[config.mk]
export PLATFORM = asap7
export DESIGN_NAME = spi_accel_reader
export DESIGN_NICKNAME = d
export VERILOG_FILES = /design/src/rtl/spi_accel_reader.sv
export SDC_FILE = /design/constraint.sdc
export NUM_CORES = 1
export LEC_CHECK = 0
export BUFFER_PORTS_ARGS = -buffer_cell BUFx4_ASAP7_75t_R
export CORE_MARGIN = 2.5
export CORE_UTILIZATION = 54
export CORNER = BC
export CTS_CLUSTER_DIAMETER = 5
export DETAILED_ROUTE_END_ITERATION = 6
export PLACE_DENSITY = 0.77
export SETUP_SLACK_MARGIN = 40.0
export SLEW_MARGIN = 40
export SYNTH_ARGS = -nofsm -noshare
export SYNTH_HDL_FRONTEND = slang
export SYNTH_SLANG_ARGS = --single-unit
export TNS_END_PERCENT = 5
[constraint.sdc]
# times in ps, capacitances in fF
create_clock -name clk -period 350 [get_ports clk]
set_input_delay 35 -clock clk [delete_from_list [all_inputs] [get_ports clk]]
set_output_delay 35 -clock clk [all_outputs]
set_load 2 [all_outputs]
[src/rtl/spi_accel_reader.sv]
// rtl/spi_accel_reader.sv - SPI mode-3 accelerometer reader: one config write, then periodic burst reads
//
// Ports:
//   clk         system clock, rising edge
//   reset       asynchronous active-high reset
//   enable      allows periodic burst reads
//   data        packed axes, axis i in [16i+15:16i]
//   data_update one-cycle strobe when data is refreshed
//   busy        SPI transaction or inter-frame gap in progress
//   overrun     sticky; a sample tick arrived while busy
//   SPI_CSN     chip select, active low
//   SPI_CLK     SCLK, idles high
//   SPI_SDI     MOSI towards the sensor
//   SPI_SDO     MISO from the sensor
module spi_accel_reader #(
    parameter int         CLK_DIV       = 4,
    parameter int         UPDATE_PERIOD = 1000,
    parameter int         NUM_AXES      = 3,
    parameter logic [5:0] START_ADDR    = 6'h32,
    parameter logic [5:0] INIT_ADDR     = 6'h2D,
    parameter logic [7:0] INIT_DATA     = 8'h08
) (
    input  logic                    clk,
    input  logic                    reset,
    input  logic                    enable,
    output logic [16*NUM_AXES-1:0]  data,
    output logic                    data_update,
    output logic                    busy,
    output logic                    overrun,
    output logic                    SPI_CSN,
    output logic                    SPI_CLK,
    output logic                    SPI_SDI,
    input  logic                    SPI_SDO
);

    localparam int DW      = 16 * NUM_AXES;
    localparam int RD_BITS = 8 + DW;
    localparam int HW      = $clog2(2 * RD_BITS + 2);
    localparam int CW      = $clog2(2 * CLK_DIV);
    localparam int TW      = (UPDATE_PERIOD > 1) ? $clog2(UPDATE_PERIOD) : 1;

    localparam logic [CW-1:0] HALF_LAST    = CW'(CLK_DIV - 1);
    localparam logic [CW-1:0] GAP_LAST     = CW'(2 * CLK_DIV - 1);
    localparam logic [HW-1:0] INIT_HP_LAST = HW'(2 * 16 + 1);
    localparam logic [HW-1:0] RD_HP_LAST   = HW'(2 * RD_BITS + 1);
    localparam logic [TW-1:0] TICK_AT      = TW'(UPDATE_PERIOD - 1);

    localparam logic [1:0] S_INIT = 2'd0;
    localparam logic [1:0] S_IDLE = 2'd1;
    localparam logic [1:0] S_XFER = 2'd2;
    localparam logic [1:0] S_GAP  = 2'd3;

    logic [1:0]    state_q, state_d;
    logic [CW-1:0] div_q, div_d;
    logic [HW-1:0] hp_q, hp_d;
    logic          is_read_q, is_read_d;
    logic [15:0]   tx_q, tx_d;
    logic [DW-1:0] rx_q, rx_d;
    logic [DW-1:0] data_q, data_d;
    logic          upd_q, upd_d;
    logic          ovr_q, ovr_d;
    logic          csn_q, csn_d;
    logic          sclk_q, sclk_d;
    logic          sdi_q, sdi_d;
    logic          run_q, run_d;
    logic [TW-1:0] tmr_q, tmr_d;

    logic          tick;
    logic          half_end;
    logic [HW-1:0] hp_last;
    logic [DW-1:0] data_map;

    assign tick     = run_q && (tmr_q == TICK_AT);
    assign half_end = (div_q == HALF_LAST);
    assign hp_last  = is_read_q ? RD_HP_LAST : INIT_HP_LAST;

    // rx_q holds the data bytes in arrival order, byte 0 at the top;
    // each axis is little-endian (low byte first on the wire).
    always_comb begin
        data_map = '0;
        for (int i = 0; i < NUM_AXES; i++) begin
            data_map[16*i +: 8]   = rx_q[DW-1-16*i -: 8];
            data_map[16*i+8 +: 8] = rx_q[DW-9-16*i -: 8];
        end
    end

    // Half-period index hp: 0 = setup (high), odd = SCLK low, even = SCLK
    // high, last (odd) = hold with SCLK kept high before CSN rises.
    always_comb begin
        state_d   = state_q;
        div_d     = div_q;
        hp_d      = hp_q;
        is_read_d = is_read_q;
        tx_d      = tx_q;
        rx_d      = rx_q;
        data_d    = data_q;
        upd_d     = 1'b0;
        ovr_d     = ovr_q;
        csn_d     = csn_q;
        sclk_d    = sclk_q;
        sdi_d     = sdi_q;
        run_d     = run_q;
        tmr_d     = tmr_q;

        if (run_q) begin
            tmr_d = tick ? '0 : tmr_q + TW'(1);
        end
        if (tick && (state_q != S_IDLE)) begin
            ovr_d = 1'b1;
        end

        case (state_q)
            S_INIT: begin
                tx_d      = {2'b00, INIT_ADDR, INIT_DATA};
                is_read_d = 1'b0;
                state_d   = S_XFER;
                csn_d     = 1'b0;
                div_d     = '0;
                hp_d      = '0;
            end
            S_IDLE: begin
                if (tick && enable) begin
                    tx_d      = {2'b11, START_ADDR, 8'h00};
                    is_read_d = 1'b1;
                    state_d   = S_XFER;
                    csn_d     = 1'b0;
                    div_d     = '0;
                    hp_d      = '0;
                end
            end
            S_XFER: begin
                if (half_end) begin
                    div_d = '0;
                    if (hp_q == hp_last) begin
                        state_d = S_GAP;
                        csn_d   = 1'b1;
                        sdi_d   = 1'b0;
                        if (is_read_q) begin
                            upd_d  = 1'b1;
                            data_d = data_map;
                        end
                    end else begin
                        hp_d = hp_q + HW'(1);
                        if (!hp_q[0] && (hp_q != hp_last - HW'(1))) begin
                            sclk_d = 1'b0;
                            sdi_d  = tx_q[15];
                            tx_d   = {tx_q[14:0], 1'b0};
                        end else if (hp_q[0]) begin
                            // Rising SCLK edge: capture MISO.
                            sclk_d = 1'b1;
                            rx_d   = {rx_q[DW-2:0], SPI_SDO};
                        end
                    end
                end else begin
                    div_d = div_q + CW'(1);
                end
            end
            default: begin
                if (div_q == GAP_LAST) begin
                    state_d = S_IDLE;
                    div_d   = '0;
                    // The tick timer starts from 0 once the config write is done.
                    if (!is_read_q) begin
                        run_d = 1'b1;
                    end
                end else begin
                    div_d = div_q + CW'(1);
                end
            end
        endcase
    end

    always_ff @(posedge clk or posedge reset) begin
        if (reset) begin
            state_q   <= S_INIT;
            div_q     <= '0;
            hp_q      <= '0;
            is_read_q <= 1'b0;
            tx_q      <= '0;
            rx_q      <= '0;
            data_q    <= '0;
            upd_q     <= 1'b0;
            ovr_q     <= 1'b0;
            csn_q     <= 1'b1;
            sclk_q    <= 1'b1;
            sdi_q     <= 1'b0;
            run_q     <= 1'b0;
            tmr_q     <= '0;
        end else begin
            state_q   <= state_d;
            div_q     <= div_d;
            hp_q      <= hp_d;
            is_read_q <= is_read_d;
            tx_q      <= tx_d;
            rx_q      <= rx_d;
            data_q    <= data_d;
            upd_q     <= upd_d;
            ovr_q     <= ovr_d;
            csn_q     <= csn_d;
            sclk_q    <= sclk_d;
            sdi_q     <= sdi_d;
            run_q     <= run_d;
            tmr_q     <= tmr_d;
        end
    end

    assign data        = data_q;
    assign data_update = upd_q;
    assign busy        = (state_q == S_XFER) || (state_q == S_GAP);
    assign overrun     = ovr_q;
    assign SPI_CSN     = csn_q;
    assign SPI_CLK     = sclk_q;
    assign SPI_SDI     = sdi_q;

endmodule

### Yosys cells after proc, flatten, opt, wreduce, memory -nomap -nowiden

Cells that the tools add are included.

| word-level totals | value |
|---|---|
| register bits | 141 |
| bits of input ports | 4 |
| output and inout port bits | 54 |
| word-level logic and storage cells | 93 |

| cells by class | value |
|---|---|
| add/sub/neg operators | 4 |
| equal/unequal tests | 14 |
| mux-type cells | 34 |
| bitwise operators | 4 |
| reduce and logical (&&, ||, !) cells | 23 |

Operators with widths:

| cell | count |
|---|---|
| $mux 16 | 4 |
| $pmux 16 s3 | 1 |
| $mux 7 | 4 |
| $pmux 7 s3 | 1 |
| $reduce_and 4->1 | 5 |
| $mux 1 | 12 |
| $add 10x1->10 const B | 1 |
| $eq 10x10->1 const B | 1 |
| $mux 10 | 1 |
| $ne 2x2->1 const B | 5 |
| $reduce_and 5->1 | 2 |
| $mux 3 | 3 |
| $pmux 3 s3 | 1 |
| $mux 2 | 4 |
| $add 7x1->7 const B | 1 |
| $eq 7x7->1 | 1 |
| $ne 7x7->1 | 1 |
| $sub 7x1->7 const B | 1 |
| $pmux 2 s3 | 1 |
| $reduce_and 3->1 | 2 |
| $reduce_bool 2->1 | 3 |
| $eq 2x2->1 const B | 2 |
| $logic_and 1x1->1 | 4 |
| $not 1->1 | 4 |
| other kinds (14) | 14 |

### Logic depth before layout (Yosys ltp)

Gate-level depths: netlist (run 1).

| logic depth | value |
|---|---|
| word-level depth | 8 |
| gate-level depth with buffers | 7 |
| mapped depth without buffers | 5 |

### Worst setup path before layout (run 1)

No wires, ideal clock.

| timing path | value |
|---|---|
| path kind | register to register |
| start point | register hp_q[6] |
| end point | register data_q[0], in the netlist data[0] |
| library setup time | 14.7 ps |
| arrival time | 202.8 ps |
| data required time | 335.3 ps |
| slack | 132.5 ps |
| stages on the path, launching flop included | 8 |
| path buffers | 3 |
| period minus slack after synthesis | 217.5 ps |
| path through | DFFASRHQNx1 OR3x1 AOI211x1 AND4x1 BUFx3 BUFx6f BUFx3 OA21x2 |

| on the way | value |
|---|---|
| longest elaborated chain between the ends | 2 |

RTL lines:

| item | RTL line | RTL |
|---|---|---|
| from (decl) | 55 | `logic [HW-1:0] hp_q, hp_d;` |
| from (signal assigned) | 192 | `hp_q <= hp_d;` |
| $eq 7x7->1 | 134 | `if (hp_q == hp_last) begin` |
| $reduce_and 4->1 (no line) | n/a |  |
| to (signal assigned) | 196 | `data_q <= data_d;` |
| to (decl) | 59 | `logic [DW-1:0] data_q, data_d;` |

Every way passes these cells.
A chain may end at the register's enable or synchronous reset.

### Final worst setup path (run 1)

| timing path | value |
|---|---|
| start point | register state_q[1] |
| end point | register data_q[5], in the netlist data[5] |

| on the way | value |
|---|---|
| longest elaborated chain between the ends | 2 |

RTL lines:

| item | RTL line | RTL |
|---|---|---|
| from (decl) | 53 | `logic [1:0] state_q, state_d;` |
| from (signal assigned) | 190 | `state_q <= state_d;` |
| $eq 2x2->1 | 112 | `case (state_q)` |
| $reduce_and 4->1 (no line) | n/a |  |

Every way passes these cells.

==> impl_metrics.csv, run 1 <==
group,metric,value,unit
route,viasPerCell,6.35,
clocking,clk_pin_slew,11,ps
die,fp-row-count,47,
finish,areaGrowthSynthToFinish,20.1,%
synthesis,ys_types,31,
critical_path,critPathCaptureType,"flip-flop",
finish,final_cell_mix,"DFFASRHQNx1 (138), TIEHIx1 (138), INVx1 (66)",
finish,drive_gt1_share,29.7,%
place,gp_congestion,0.517,
route,drc,0,
critical_path,ff2ff_setup_slack,63,ps
place,dp_hpwl,1.11,mm
timing,drv_slew,0,
clocking,clock_path_buffers,2,
timing,hold_viol_final,0,
pwr,switching_share,27.7,%
critical_path,worstSetupEndpoint,"data[5]",
pwr,vdd.ir_drop.worst,3.18,mV
pwr,power_switching,270,uW
worst_hold_path,hp-class,"in2reg",
critical_path,crit_fanout,65,
timing,min_period_over_period,82.0,%
critical_path,r2r_end,"data[5]",
timing,rsz0062_at_grt,"false",
route,wl_per_cell,1.77,um
pwr,power.density,8880,nW/um^2
critical_path,worstPathArrival,333,ps
critical_path,rr_worst_depth,5,
critical_path,crit_required,396,ps
pwr,p_int,705,uW
clocking,cts_tree,"built",
timing,setup_viol,0,
finish,nets,762,
clocking,cts_hold_buffers,1,
critical_path,start_kind,"flip-flop",
pwr,p_total,975,uW
synthesis,ys_warn_count,1,
critical_path,worstSetupPathType,"reg2reg",
clocking,ctsResizeCount,0,
pwr,seq_power_share,34.8,%
timing,fmax,3480,MHz
place,io_buffers,57,
grt,grt_max_degree,74,
grt,grt_pass1_vias,5184,
synthesis,ys_ff_latch,138,
die,die_w,18.0,um
critical_path,crit_start,"state_q[1]",
timing,fin_crit,287,ps
clocking,cts_sinks,138,
clocking,htree_levels,4,
grt,grt_pass1_wl,2.52,mm
pwr,comb_power_share,3.1,%
clocking,cts_root_buffer,"BUFx4",
clocking,numCtsBuffers,17,
job,maxCapViolations,0,
critical_path,rr_startpoint,"state_q[1]",
route,antenna_left,0,
route,vias,5495,
pwr,leakage,57.3,nW
clocking,insertion_delay,62,ps
synthesis,ys_seq_area_share,57.3,%
grt,overflow,0,
finish,n_antenna_cell,0,
die,core_area,164,sq um
pwr,power_frac_clock,62.1,%
timing,fin_setup_tns,0,ps
die,boundaryPins,58,
route,wl,1.53,mm
timing,max_slew_margin,44.0,%
grt,grt_usage,5.95,%
die,die_area,324,sq um
synthesis,synthCells,565,
timing,fin_skew,4.13,ps
finish,finish.instance_area,110,sq um
clocking,postCtsSetupBuffers,0,
outcome,outcome,"finished clean",
timing,worstMarginPinSlew,179,ps
die,die_h,18.0,um
die,start_util,55.5,%
place,place_area,105,sq um
route,initialDrtViolationCount,113,
route,drt_pass1_iterations,3,
synthesis,avgSynthCellArea,0.162,sq um
synthesis,syn_area,91.4,sq um
stage by stage:
| stage | util, % | setup slack (ps) | instances | hold WS [ps] |
|---|---|---|---|---|
| 6_report | 66.7 | 62.9 | 865 | 5.36 |
| 5_1_grt | 66.7 | 60.1 | 865 | 1.87 |
| 4_1_cts | 66.7 | 78.1 | 865 | 3.73 |
| 3_5_place_dp | 63.5 | 81.7 | 832 | 38.0 |
| 3_3_place_gp | 63.5 | 87.6 | 832 | 37.2 |
| 2_1_floorplan | - | 132 | 702 | 35.9 |
per-layer routing:
| layer | wire length [um] | track usage, % | up-vias | part of all wire [%] |
|---|---|---|---|---|
| M3 | 790 | 12.0 | 282 | 52 |
| M1 | - | - | 2078 | - |
| M7 | 0 | 0 | - | 0 |
| M5 | 40 | 1.75 | 0 | 2.6 |
| M4 | 126 | 1.98 | 51 | 8.2 |
| M2 | 570 | 13.3 | 3084 | 37 |
| M6 | 0 | 0 | 0 | 0 |
power by group through the flow:
stage | registers (mW) | clock network, mW | logic, mW
final | 0.339 | 0.605 | 0.0302
after global routing | 0.339 | 0.633 | 0.0329
after CTS | 0.339 | 0.612 | 0.0297
after detailed placement | 0.347 | 0 | 0.0295
after global placement | 0.347 | 0 | 0.0292
after floorplan | 0.347 | 0 | 0.0244
registers in the layout (all words and copies together), names as in the netlist:
| signal | cells |
|---|---|
| SPI_CLK | 1 |
| SPI_CSN | 1 |
| SPI_SDI | 1 |
| data | 48 |
| data_update | 1 |
| div_q | 3 |
| hp_q | 7 |
| is_read_q | 1 |
| overrun | 1 |
| run_q | 1 |
| rx_q | 48 |
| state_q | 2 |
| tmr_q | 10 |
| tx_q | 13 |
Yosys cell counts:
cell / n / area, sq um
BUFx3: 6 / 0.525
AND3x1: 12 / 1.05
OR4x1: 6 / 0.612
AOI211x1: 3 / 0.525
XOR2x1: 1 / 0.175
OAI21x1: 9 / 1.05
OR3x1: 16 / 1.40
NAND2x2: 1 / 0.146
AO211x2: 1 / 0.233
DFFASRHQNx1: 138 / 52.3
INVx2: 1 / 0.0583
OR2x2: 2 / 0.175
OA21x2: 60 / 6.12
OA211x2: 2 / 0.233
AO21x1: 13 / 1.14
XOR2x2: 3 / 0.481
TIEHIx1: 1 / 0.0437
BUFx2: 20 / 1.46
XNOR2x2: 2 / 0.321
OA31x2: 1 / 0.219
AND4x1: 3 / 0.306
BUFx6f: 2 / 0.292
OAI22x1: 9 / 1.31
INVx1: 67 / 2.93
NAND3x1: 3 / 0.481
NAND2x1: 61 / 5.34
AND2x2: 55 / 4.81
AOI21x1: 58 / 6.77
NOR2x1: 7 / 0.612
OR5x1: 1 / 0.117
BUFx4f: 1 / 0.117
area by class of cell:
cell class / count / area [sq um]
flip-flops and latches: 138 / 52.3
clock buffers: 24 / 4.46
fillers: 828 / 54.7
well taps: 94 / 2.74
clock inverters: 8 / 0.685
multi-input cells: 329 / 33.7
tie cells: 138 / 6.04
inverters: 68 / 3.02
repair buffers: 66 / 6.82
cells by family (layout without fill, tap and decap cells):
| group | count (synthesis) | after routing | synth area share, % |
|---|---|---|---|
| compound gates | 156 | 156 | 19.3 |
| xor+xnor | 6 | 6 | 1.07 |
| buf+inv | 97 | 166 | 5.89 |
| flops | 138 | 138 | 57.3 |
| other cells | 1 | 138 | 0.0479 |
| simple gates | 167 | 167 | 16.5 |
critical path, stage by stage (launching register included):
cell and delay (ps):
DFFASRHQNx1 83, INVx2 30, AND4x1 37, AND4x2 31, BUFx6f 28, OA21x2 30
worst min path at each step:
stage               slack [ps]      end  cells past startpoint  startpoint
floorplan                   36  overrun                      1     overrun
global placement            37  overrun                      1     overrun
detailed placement          38  overrun                      1     overrun
CTS                          4  rx_q[0]                      3     SPI_SDO
global route                 2  rx_q[0]                      3     SPI_SDO
finish                       5  rx_q[0]                      3     SPI_SDO
Note: power is estimated with default switching activity, not from simulation.
==> inputs of run 2 (changes only) <==
--- a/config.mk
+++ b/config.mk
@@ -5,6 +5,7 @@
 export SDC_FILE = /design/constraint.sdc
 export NUM_CORES = 1
 export LEC_CHECK = 0
+export ABC_AREA = 1
 export BUFFER_PORTS_ARGS = -buffer_cell BUFx4_ASAP7_75t_R
 export CORE_MARGIN = 2.5
 export CORE_UTILIZATION = 54
==> constraint.sdc (replaced) <==
# times in ps, capacitances in fF
create_clock -name clk -period 250 [get_ports clk]
set_input_delay 25 -clock clk [delete_from_list [all_inputs] [get_ports clk]]
set_output_delay 25 -clock clk [all_outputs]
set_load 2 [all_outputs]
==> run 2 against run 1 <==
Critical path depth is 3 higher; non-clock buffer count is 39 higher; sequential cell count stayed put; fmax is 36% higher; wire length is 14% higher; first-iteration DRC count is 37% higher; via count is 13% higher; total power is 40% higher; combinational power is 42% higher; critical endpoint is now rx_q[42]; largest cell class unchanged; largest power group unchanged; highest routed layer unchanged.
==> impl_metrics.csv, run 2 <==
group,metric,value,unit
outcome,outcome,"finished clean",
job,maxCapViolations,0,
worst_hold_path,hold_depth,4,
grt,grt_usage,6.20,%
clocking,clock_path_buffers,2,
critical_path,worstPathArrival,256,ps
finish,final_cell_mix,"DFFASRHQNx1 (138), TIEHIx1 (138), AO21x1 (114)",
synthesis,ys_ff_latch,138,
route,antenna_left,0,
synthesis,ys_types,30,
finish,nets,897,
critical_path,crit_required,295,ps
critical_path,ff2ff_setup_slack,38,ps
worst_hold_path,hp-class,"in2reg",
clocking,cts_root_buffer,"BUFx4",
timing,fmax,4730,MHz
clocking,numCtsBuffers,17,
grt,grt_pass1_wl,2.81,mm
synthesis,avgSynthCellArea,0.146,sq um
critical_path,path_buf_inv,2,
synthesis,synth_top_cell_by_area,"DFFASRHQNx1",
place,io_buffers,57,
die,die_area,339,sq um
timing,worstMarginPinSlew,123,ps
finish,n_antenna_cell,0,
synthesis,ys_warn_count,1,
die,core_area,173,sq um
place,dp_hpwl,1.22,mm
die,die_h,18.4,um
clocking,cts_tree,"built",
die,start_util,56.3,%
finish,areaGrowthSynthToFinish,23.0,%
critical_path,worstSetupPathType,"reg2reg",
clocking,clk_pin_slew,12,ps
finish,drive_gt1_share,20.1,%
route,drc,0,
synthesis,syn_area,97.3,sq um
synthesis,synth.most_common_cell,"DFFASRHQNx1",
critical_path,crit_fanout,12,
synthesis,async_flop_share,100,%
critical_path,rr_startpoint,"hp_q[4]",
critical_path,path_delay_family,"simple AND/OR/NAND/NOR gates",
pwr,power.density,11400,nW/um^2
finish,fin_util,69.2,%
critical_path,rr_worst_depth,8,
grt,overflow,0,
synthesis,synth_common_cells,"DFFASRHQNx1 (138), AO21x1 (114), INVx1 (114)",
route,wl_per_cell,1.74,um
critical_path,cp_slowest_cell,"DFFASRHQNx1",
timing,setup_viol,0,
critical_path,r2r_end,"rx_q[42]",
route,viasPerCell,6.23,
die,fp-row-count,48,
timing,hold_viol_final,0,
critical_path,crit_path_cell_trace,"NOR2x1, OAI21x1, NOR2x1, NAND2x2, AND3x4, INVx8, BUFx12f, OAI21x1",
synthesis,synthFlopType,"DFFASRHQNx1",
grt,grt_pass1_vias,5774,
timing,min_period_over_period,84.6,%
timing,drv_slew,0,
route,drt_pass1_iterations,4,
timing,fin_skew,5.56,ps
clocking,htree_levels,4,
route,vias,6235,
grt,grt_max_degree,58,
critical_path,critPathCaptureType,"flip-flop",
worst_hold_path,hold_end,"div_q[2]",
place,gp_congestion,0.537,
clocking,cts_sinks,138,
die,boundaryPins,58,
synthesis,ys_seq_area_share,53.8,%
synthesis,synth_top_area_share,53.8,%
critical_path,start_kind,"flip-flop",
synthesis,synth_area_leaders,"DFFASRHQNx1 (54%), AO21x1 (10%), NOR2x1 (7.9%)",
synthesis,synthCells,665,
timing,rsz0062_at_grt,"true",
route,initialDrtViolationCount,155,
timing,fin_crit,212,ps
worst_hold_path,hold_start,"enable",
pwr,vdd.ir_drop.worst,4.97,mV
timing,fin_setup_tns,0,ps
timing,max_slew_margin,61.6,%
pwr,leakage,65.0,nW
clocking,insertion_delay,63,ps
die,die_w,18.4,um
critical_path,slowest_delay,50,ps
route,wl,1.75,mm
-- run 2: worst max path at each step --
| stage | startpoint | to | cells after the start |
|---|---|---|---|
| floorplan | hp_q[0] | rx_q[25] | 9 |
| global placement | tmr_q[7] | tx_q[15] | 8 |
| detailed placement | tmr_q[7] | tx_q[12] | 8 |
| CTS | hp_q[6] | data[17] | 8 |
| global route | hp_q[6] | rx_q[19] | 8 |
| finish | hp_q[4] | rx_q[42] | 8 |
-- run 2: cell type report --
cell class / instances / area, sq um
sequential: 138 / 52.3
tie: 138 / 6.04
multi-input combinational: 372 / 36.1
tap: 96 / 2.80
inverter: 121 / 5.60
clock inverter: 8 / 0.685
fill: 866 / 53.2
timing repair buffer: 105 / 11.5
clock buffer: 23 / 4.59
-- run 2: what timing repair did --
action / 4_1_cts / 5_1_grt
gates cloned: 0 / 3
endpoints found under the hold margin: 47 / 2
setup buffers: 13 / 10
endpoints found under the setup margin: 106 / 92
pin swaps: 4 / 9
resized for setup: 7 / 14
hold buffers: 4 / 1
-- run 2: worst min-delay path, delay by kind of cell --
family          cells  cell delay, ps
simple gates        1               9
compound gates      1              18
buf+inv             2              28
-- run 2: per-layer routing --
layer / routed length [um] / up-vias / track usage, %
M1: - / 2407 / -
M2: 648 / 3454 / 13.6
M3: 929 / 324 / 13.1
M4: 134 / 50 / 1.68
M5: 32 / 0 / 1.65
M6: 0 / 0 / 0
M7: 0 / - / 0
-- run 2: power breakdown --
| group | internal, mW | switching, mW | total (mW) | leakage [nW] |
|---|---|---|---|---|
| clock | 0.529 | 0.340 | 0.869 | 4.85 |
| combinational | 0.00499 | 0.0377 | 0.0428 | 46.3 |
| sequential | 0.457 | 0 | 0.457 | 13.8 |
| total | 0.991 | 0.377 | 1.37 | 65.0 |
-- run 2: cell families after synthesis --
family / share of synthesized area (%)
and+or+nand+nor: 19.1
xor gates and xnor gates: 0.659
DFF: 53.8
AOI/OAI and AO/OA: 17.3
other: 0.0450
buffers and inverters: 9.14
-- run 2: metrics by stage --
stage	hold slack [ps]	std cells	cell area (sq um)	setup slack [ps]	total power [mW]
final	6.09	1001	120	38.4	1.37
after global routing	4.00	1001	120	33.0	1.41
after CTS	1.61	987	118	39.0	1.37
after detailed placement	38.6	939	110	17.1	0.508
after global placement	39.7	939	110	23.0	0.508
after floorplan	27.9	802	103	33.8	0.500
==> inputs of run 3 (changes only) <==
==> constraint.sdc (replaced) <==
# times in ps, capacitances in fF
create_clock -name clk -period 185 [get_ports clk]
set_input_delay 18.5 -clock clk [delete_from_list [all_inputs] [get_ports clk]]
set_output_delay 18.5 -clock clk [all_outputs]
set_load 2 [all_outputs]
==> run 3 against run 2 <==
The flow now finishes with violations (setup timing); wire length up 4.1%; total power up 30%; combinational power up 43%; clock power up 28%; critical endpoint is now hp_q[3]; largest power group unchanged; highest routed layer unchanged.
==> impl_metrics.csv, run 3 (synthesis results as in run 2) <==
group,metric,value,unit
clocking,cts_root_buffer,"BUFx4",
grt,m4_usage,1.88,%
die,die_area,339,sq um
route,drt_pass1_iterations,4,
place,io_buffers,57,
route,initialDrtViolationCount,213,
route,vias,6503,
finish,fin_util,72.6,%
critical_path,ff2ff_setup_slack,-17,ps
finish,multi_input_area,36.5,sq um
grt,overflow,0,
clocking,numCtsBuffers,17,
pwr,power_frac_clock,62.0,%
pwr,seq_power_share,34.6,%
timing,max_slew_margin,81.6,%
pwr,power.density,14200,nW/um^2
finish,nets,948,
clocking,htree_levels,4,
critical_path,critPathCaptureType,"flip-flop",
place,gp_congestion,0.557,
pwr,leakage,74.2,nW
clocking,cts_tree,"built",
outcome,outcome,"finished with violations",
die,start_util,56.3,%
critical_path,start_kind,"flip-flop",
pwr,comb_power_share,3.4,%
grt,grt-busiest-layer,"M2",
timing,rsz0062_at_grt,"true",
finish,areaGrowthSynthToFinish,28.9,%
critical_path,worstSetupEndpoint,"hp_q[3]",
critical_path,r2r_end,"hp_q[3]",
job,maxCapViolations,0,
die,die_h,18.4,um
route,drc,0,
clocking,cts_sinks,138,
finish,drive_gt1_share,25.3,%
clocking,clk_pin_slew,12,ps
finish,fillers,835,
timing,finalWorstSetupSlack,-17.2,ps
outcome,violations,"setup timing",
route,viasPerCell,6.18,
grt,grt_pass1_wl,3.04,mm
critical_path,crit_start,"hp_q[6]",
critical_path,worstPathArrival,248,ps
worst_hold_path,hp-class,"in2reg",
clocking,insertion_delay,62,ps
clocking,clock_path_buffers,2,
timing,fin_skew,3.95,ps
timing,fin_crit,202,ps
timing,min_period_over_period,109,%
finish,n_antenna_cell,0,
timing,setup_viol,122,
finish,seq_area,52.3,sq um
critical_path,worstSetupPathType,"reg2reg",
timing,drv_slew,0,
grt,grt_max_degree,39,
die,fp-row-count,48,
timing,worstMarginPinSlew,59.0,ps
route,wl,1.82,mm
finish,final_cell_mix,"DFFASRHQNx1 (138), TIEHIx1 (138), AO21x1 (114)",
route,wl_per_cell,1.73,um
pwr,vdd.ir_drop.worst,5.20,mV
place,place_area,117,sq um
timing,hold_viol_final,0,
grt,grtUsagem2,14.8,%
finish,finish.instance_area,125,sq um
grt,grt_use_m3,14.1,%
timing,fmax,4950,MHz
critical_path,crit_required,230,ps
route,antenna_left,0,
grt,grt_pass1_vias,6203,
pwr,switching_share,29.8,%
critical_path,rr_startpoint,"hp_q[6]",
pwr,p_int,1.25,mW
die,core_area,173,sq um
die,die_w,18.4,um
pwr,power_switching,531,uW
critical_path,rr_worst_depth,8,
grt,grt_usage,6.67,%
critical_path,crit_fanout,6,
place,dp_hpwl,1.35,mm
die,boundaryPins,58,
run 3: timing repair:
action	CTS	global route
hold endpoints to repair	21	1
setup buffers	4	5
endpoints found under the setup margin	184	185
gates resized for setup	70	22
gates cloned	0	1
pin swaps	42	24
hold buffers	7	1
run 3: worst max-delay path, cell delays in order (launching register included):
cell	delay [ps]
DFFASRHQNx1	49
NOR2x1	15
OAI21x1	18
BUFx6f	17
NOR3x2	12
OAI21x1	30
NAND2x2	18
BUFx3	18
OAI21x1	8
run 3: metrics by stage:
step | power (mW) | std cells | TNS [ps] | hold slack, ps | setup WS, ps
3_3_place_gp | 0.687 | 1003 | -587 | 35.6 | -16.0
6_report | 1.78 | 1053 | -1216 | 2.75 | -17.2
3_5_place_dp | 0.688 | 1003 | -923 | 36.6 | -18.3
4_1_cts | 1.79 | 1046 | -860 | 0.437 | -15.2
2_1_floorplan | 0.676 | 802 | -2126 | 21.4 | -28.6
5_1_grt | 1.84 | 1053 | -1886 | 0.721 | -23.6
run 3: how the worst min path moves through the flow:
stage / from / to / cells after the start
2_1_floorplan: SPI_SDO / rx_q[0] / 1
3_3_place_gp: reset / rx_q[2] / 2
3_5_place_dp: reset / rx_q[3] / 2
4_1_cts: reset / div_q[0] / 5
5_1_grt: enable / div_q[2] / 4
6_report: enable / div_q[2] / 4
run 3: power groups by stage:
stage	Clock (mW)	Combinational [mW]	Sequential, mW
2_1_floorplan	0	0.0440	0.632
3_3_place_gp	0	0.0552	0.632
3_5_place_dp	0	0.0557	0.632
4_1_cts	1.11	0.0591	0.618
5_1_grt	1.15	0.0661	0.617
6_report	1.11	0.0612	0.617
run 3: cell type report:
class                           count  area share (%)
Multi-Input combinational cell    373            29.1
Inverter                          121            4.52
Tie cell                          138            4.81
Clock buffer                       20            3.12
Clock inverter                     12           0.825
Tap cell                           96            2.23
Sequential cell                   138            41.7
Timing Repair Buffer              155            13.6
run 3: per-layer routing:
layer / wire, um / up-vias
M7: 0 / -
M6: 0 / 0
M5: 36 / 0
M4: 134 / 51
M3: 960 / 328
M2: 685 / 3614
M1: - / 2510
